## src/rtl/alu_sequencer.sv

```systemverilog
// rtl/alu_sequencer.sv - accumulator command sequencer driving an external 4-bit ALU
// Optional macro ALU_SEQ_STICKY_FLAGS_EN: C and V accumulate (OR) across repeat iterations.
module alu_sequencer #(
    parameter logic [3:0] ACC_RESET = 4'h0
) (
    input  logic       clk,
    input  logic       rst_n,
    input  logic       cmd_valid,
    output logic       cmd_ready,
    input  logic       cmd_load,
    input  logic [2:0] cmd_fs,
    input  logic [3:0] cmd_b,
    input  logic [1:0] cmd_cnt,
    output logic [3:0] alu_a,
    output logic [3:0] alu_b,
    output logic [2:0] alu_fs,
    input  logic [3:0] alu_y,
    input  logic [3:0] alu_flags,
    output logic       res_valid,
    input  logic       res_ready,
    output logic [3:0] res_y,
    output logic [3:0] res_flags,
    output logic       busy
);

    typedef enum logic [1:0] {
        IDLE = 2'd0,
        EXEC = 2'd1,
        DONE = 2'd2
    } state_t;

    state_t     state, state_nx;
    logic [3:0] acc, acc_nx;
    logic [3:0] flags, flags_nx;
    logic [3:0] b_reg, b_nx;
    logic [2:0] fs_reg, fs_nx;
    logic [1:0] iter, iter_nx;
    logic [3:0] exec_flags;

`ifdef ALU_SEQ_STICKY_FLAGS_EN
    // C/V were cleared on command accept, so the first EXEC cycle effectively loads them.
    assign exec_flags = {flags[3:2] | alu_flags[3:2], alu_flags[1:0]};
`else
    assign exec_flags = alu_flags;
`endif

    always_ff @(posedge clk) begin
        if (!rst_n) begin
            state  <= IDLE;
            acc    <= ACC_RESET;
            flags  <= 4'h0;
            b_reg  <= 4'h0;
            fs_reg <= 3'h0;
            iter   <= 2'h0;
        end else begin
            state  <= state_nx;
            acc    <= acc_nx;
            flags  <= flags_nx;
            b_reg  <= b_nx;
            fs_reg <= fs_nx;
            iter   <= iter_nx;
        end
    end

    always_comb begin
        state_nx  = state;
        acc_nx    = acc;
        flags_nx  = flags;
        b_nx      = b_reg;
        fs_nx     = fs_reg;
        iter_nx   = iter;
        cmd_ready = 1'b0;
        res_valid = 1'b0;
        case (state)
            IDLE: begin
                cmd_ready = 1'b1;
                if (cmd_valid) begin
                    if (cmd_load) begin
                        acc_nx   = cmd_b;
                        flags_nx = {2'b00, cmd_b[3], cmd_b == 4'h0};
                        state_nx = DONE;
                    end else begin
                        fs_nx    = cmd_fs;
                        b_nx     = cmd_b;
                        iter_nx  = cmd_cnt;
`ifdef ALU_SEQ_STICKY_FLAGS_EN
                        flags_nx = {2'b00, flags[1:0]};
`endif
                        state_nx = EXEC;
                    end
                end
            end
            EXEC: begin
                acc_nx   = alu_y;
                flags_nx = exec_flags;
                if (iter == 2'd0) begin
                    state_nx = DONE;
                end else begin
                    iter_nx = iter - 2'd1;
                end
            end
            DONE: begin
                res_valid = 1'b1;
                if (res_ready) begin
                    state_nx = IDLE;
                end
            end
            default: state_nx = IDLE;
        endcase
    end

    assign alu_a     = acc;
    assign alu_b     = b_reg;
    assign alu_fs    = fs_reg;
    assign res_y     = acc;
    assign res_flags = flags;
    assign busy      = (state != IDLE);

endmodule
```

## config.mk

```make
export PLATFORM = ihp-sg13g2
export DESIGN_NAME = alu_sequencer
export DESIGN_NICKNAME = d
export VERILOG_FILES = /design/src/rtl/alu_sequencer.sv
export SDC_FILE = /design/constraint.sdc
export NUM_CORES = 1
export LEC_CHECK = 0
export ABC_CLOCK_PERIOD_IN_PS = 1470
export CORE_ASPECT_RATIO = 0.75
export CORE_UTILIZATION = 35
export CTS_CLUSTER_DIAMETER = 120
export DETAILED_ROUTE_END_ITERATION = 8
export DONT_BUFFER_PORTS = 1
export GPL_TIMING_DRIVEN = 0
export PLACE_DENSITY = 0.58
export SLEW_MARGIN = 20
export SYNTH_ARGS = -nofsm -noshare
export SYNTH_HDL_FRONTEND = slang
export SYNTH_SLANG_ARGS = --single-unit
```

## constraint.sdc

```tcl
create_clock -name clk -period 1.47 [get_ports clk]
set_clock_uncertainty 0.15 [all_clocks]
set_input_delay 0.0735 -clock clk [delete_from_list [all_inputs] [get_ports clk]]
set_output_delay 0.0735 -clock clk [all_outputs]
set_load 0.02 [all_outputs]
```

======== After elaboration in Yosys (flattened, before gate mapping) ========
Index checks and enable logic that the tools add are counted.
operators by class
  divide/modulo/power cells ............... 0
  mux-type cells .......................... 17
  reduce and logical (&&, ||, !) cells .... 9
  $mul .................................... 0
  bitwise logic cells ..................... 1
  shift-type cells ........................ 0
  $lt $le $gt $ge ......................... 0
  $add $sub $neg .......................... 1
  equal/unequal tests ..................... 8
operators by type and width
  kind                 count
  $mux 4               4
  $pmux 4 s2           2
  $mux 2               7
  $ne 2x2->1 const B   6
  $reduce_and 3->1     3
  $pmux 2 s3           1
  $logic_not 2->1      2
  $logic_not 4->1      1
  $pmux 2 s2           1
  $reduce_and 4->1     1
  $reduce_bool 2->1    2
  $eq 2x1->1 const B   1
  $eq 2x2->1 const B   1
  $mux 1               2
  $sub 2x1->2 const B  1
  $not 1->1            1
word-level totals
  logic and storage cells ................. 42
  input port bits ......................... 22
  register bits ........................... 19
  output and inout bits ................... 22
  bits in writable memories ............... 0
  memories kept ........................... 0
  bits in latches ......................... 0
  ROM bits ................................ 0

======== Logic depth before layout (Yosys ltp) ========
  depth after elaboration ................. 4
  depth in mapped cells ................... 5
  gate-level depth less buffers ........... 4

======== Worst setup path after synthesis ========
No wires, ideal clock.
  path kind ............................... reg-to-reg
  start point ............................. register state[1]
  end point ............................... register b_reg[0], in the netlist alu_b[0]
  setup slack ............................. 386 ps
  cell stages (with the launch flop) ...... 6
  setup time .............................. 117 ps
  arrival time ............................ 817 ps
  buffers on the path ..................... 1
  path through ............................ dfrbpq_1 > nor2_2 > and2_1 > buf_8 > mux2_1 > and2_1
between the ends
  word-level cells in the longest chain between the ends .. 2
ends and longest elaborated chain
  what                               line  RTL
  from (decl)                        32    state_t state, state_nx;
  from (signal assigned)             56    state <= state_nx;
  $logic_not 2->1                    74    case (state)
  $reduce_and 3->1 (no source line)  n/a
  to (signal assigned)               59    b_reg <= b_nx;
  to (decl)                          35    logic [3:0] b_reg, b_nx;
No other way between the ends.
A chain may end at the register's enable or synchronous reset.

======== Worst setup path after layout ========
  start point ............................. register state[1]
  end point ............................... register b_reg[2], in the netlist alu_b[2]
The elaborated chain is that of the path after synthesis.

==> flow_metrics.py <==
metrics = {
    "critical_path": {
        "cp-end-kind": "flop",
        "cpLargestDelayFamily": "simple AND/OR/NAND/NOR gates",
        "cp-start-kind": "flop",
        "worst_r2r_path_depth": 6,
        "rr_startpoint": "state[1]$_SDFFE_PN0P_",
        "cp_num_buf_inv": 2,
        "crit_fanout": 8,
        "crit_type": "reg -> reg",
        "required_ps": 1400,
        "max_stage_delay_ps": 260,
        "slowest_stage": "dfrbpq_1",
        "path_cells": "nor2_2 > and2_1 > buf_8 > buf_2 > mux2_1 > and2_1",
        "reg2reg_to": "alu_b[2]$_SDFFE_PN0P_",
        "cp.depth": 6,
        "endpoint": "alu_b[2]$_SDFFE_PN0P_",
        "crit_start": "state[1]$_SDFFE_PN0P_",
        "crit_top_cell": "and2_1",
        "cp.arrival_ps": 1260,
        "r2r_slack_ps": 130,
    },
    "global_route": {
        "antenna_found_initial": 0,
        "grtUsageTotal_pct": 5.14,
        "grt_pass1_wl_mm": 6.10,
        "grt_pass1_vias": 839,
        "grt_max_degree": 9,
        "grt_overflow": 0,
    },
    "clock_network": {
        "cts.sinks": 19,
        "post_cts.repair.setup_buffers": 0,
        "cts_root_buf": "buf_4",
        "path_clk_slew_ps": 40,
        "cts_made_buffers": 5,
        "insertion_delay_ps": 190,
        "cts_tree": "built",
        "cts_buffer_depth": 2,
        "cts.htree.levels": 2,
    },
    "detailed_routing": {
        "drcViolationCount": 0,
        "postRouteAntennaNets": 0,
        "num_vias": 763,
        "drt_first_iter_violations": 20,
        "metal3_length_mm": 1.74,
        "dr.pass1.iters": 3,
        "drt-total-wl_mm": 4.04,
        "dr_wl_metal4_um": 35,
        "viasPerCell": 5.45,
        "wl_per_cell_um": 28.8,
        "metal2Wirelength_mm": 2.26,
    },
    "synth": {
        "synth.cell_area_sq_mm": 0.00182,
        "yosys.area.top_type": "dfrbpq_1",
        "syn_area_per_cell_sq_um": 19.0,
        "synth_ff_type": "dfrbpq_1",
        "synth_seq_cells": 19,
        "netlist_top_cells_area": "dfrbpq_1 51%, mux2_1 17%, and2_1 7.0%",
        "synth_top_area_share_pct": 51.0,
        "synth.distinct_cells": 23,
        "yosys_warnings": 1,
        "seq_area_frac_synth_pct": 51.0,
        "syn_inst": 96,
    },
    "floorplan": {
        "num_rows": 16,
        "dieHeight_um": 97.5,
        "fp.dieW_um": 118,
        "pin_count": 44,
        "start_util_pct": 36.3,
        "nWellTaps": 0,
        "dieArea_sq_mm": 0.0115,
        "core_area_sq_mm": 0.00502,
    },
    "placed_design": {
        "dp_slack_ps": 58.2,
        "globalplace.congestion": 0.504,
        "place.detailed.hpwl_mm": 3.05,
        "placed_area_sq_mm": 0.00198,
        "portBuffers": 0,
        "dp_cells": 118,
    },
    "timing": {
        "rsz0062_at_grt": "no",
        "hold_viol_final": 0,
        "hold-worst-slack_ps": 26.4,
        "max_slew_margin_pct": 91.9,
        "post-route-min-period_ps": 1340,
        "drv_slew": 0,
        "setup_tns_ps": 0,
        "fanout_violations": 0,
        "finalSetupViolCount": 0,
        "post-route-period-util_pct": 90.8,
        "fin_ws_ps": 135,
        "max_freq_mhz": 749,
        "worst_slew_pin_slew_ps": 202,
    },
    "layout": {
        "final_cells": 140,
        "syn_to_final_growth_pct": 27.5,
        "post-route-util_pct": 46.3,
        "nNetsFinal": 163,
        "fin_area_sq_mm": 0.00232,
        "n_fill_cell": 300,
        "n_antenna_cell": 0,
        "drive_gt1_share_pct": 10.7,
    },
    "run": {
        "cap_violations": 0,
    },
    "run_status": {
        "status": "completed",
    },
    "power": {
        "p_leak_nw": 182,
        "power.total_mw": 1.17,
        "vdd_drop_max_mv": 2.16,
        "powerDensity_mw_per_mm2": 502,
    },
    "hold_path": {
        "hp-class": "in -> reg",
    },
}
-- registers in the layout, summed over array words and instances (netlist names) --
register,flops
alu_a,4
alu_b,4
alu_fs,3
iter,2
res_flags,4
state,2
-- worst min-delay path by stage --
stage               slack, ps                   endpoint  depth (start not counted)         start
CTS                        20      alu_a[3]$_SDFFE_PN0P_                          3      alu_y[3]
global placement           30  res_flags[0]$_SDFFE_PN0P_                          2  alu_flags[0]
finish                     30      state[0]$_SDFFE_PN0P_                          4     cmd_valid
floorplan                  20  res_flags[0]$_SDFFE_PN0P_                          2  alu_flags[0]
detailed placement         40  res_flags[0]$_SDFFE_PN0P_                          2  alu_flags[0]
global route               20      alu_a[3]$_SDFFE_PN0P_                          3      alu_y[3]
-- worst register-to-register path, stage delays in order (launching register included) --
cell and delay [ps]:
dfrbpq_1 260, nor2_2 190, and2_1 150, buf_8 80
buf_2 130, mux2_1 190, and2_1 80
-- cell usage after synthesis, types with 2 or more instances --
cell type / count
a22oi_1: 2
and2_1: 14
buf_1: 4
nand2_1: 2
nor2b_1: 5
nor2_1: 3
o21ai_1: 5
buf_8: 2
nand3b_1: 2
dfrbpq_1: 19
nand2b_1: 3
nor2_2: 2
nor2b_2: 2
mux2_1: 17
a21oi_1: 6
-- kinds of logic after synthesis --
logic type / synth area share, %
AND/OR/NAND/NOR: 19.2
flip-flops: 51.0
multiplexers: 16.9
AO/OA/AOI/OAI: 6.66
buffers and inverters: 5.77
other: 0.398
-- where the power goes --
group          switching (mW)  internal [mW]  total, mW
clock                   0.119          0.127      0.246
sequential             0.0309          0.737      0.768
combinational          0.0652         0.0882      0.153
-- what timing repair did --
action,in CTS,in global routing
gates resized for setup,0,1
setup endpoints to repair,0,5
hold buffers,16,0
endpoints found under the hold margin,15,0
-- layer usage --
layer	GRT usage (%)	vias to the layer above	part of all wire [%]
Metal1	-	407	-
Metal2	13.4	348	56
Metal3	7.88	8	43
Metal4	0	0	0.87
Metal5	0	-	0
-- final cells by class --
| cell class | instances | area, sq um | area share, % |
|---|---|---|---|
| multi-input cells | 67 | 780 | 33.6 |
| plain buffers | 8 | 99.8 | 4.29 |
| repair buffers | 20 | 292 | 12.6 |
| flip-flops and latches | 19 | 931 | 40.0 |
| tie cells | 19 | 138 | 5.93 |
| clock inverters | 1 | 5.44 | 0.234 |
| inverters | 1 | 5.44 | 0.234 |
| clock buffers | 5 | 72.6 | 3.12 |
-- placed cells by master (no fill, tap or decap), types with 5 or more instances in the layout --
cell type	netlist	final
a21oi_1	6	6
mux2_1	17	17
dfrbpq_1	19	19
buf_4	1	6
tiehi	1	19
and2_1	14	14
o21ai_1	5	5
nor2b_1	5	5
buf_1	4	7
dlygate4sd3_1	0	16
Note: power is estimated with default switching activity, not from simulation.
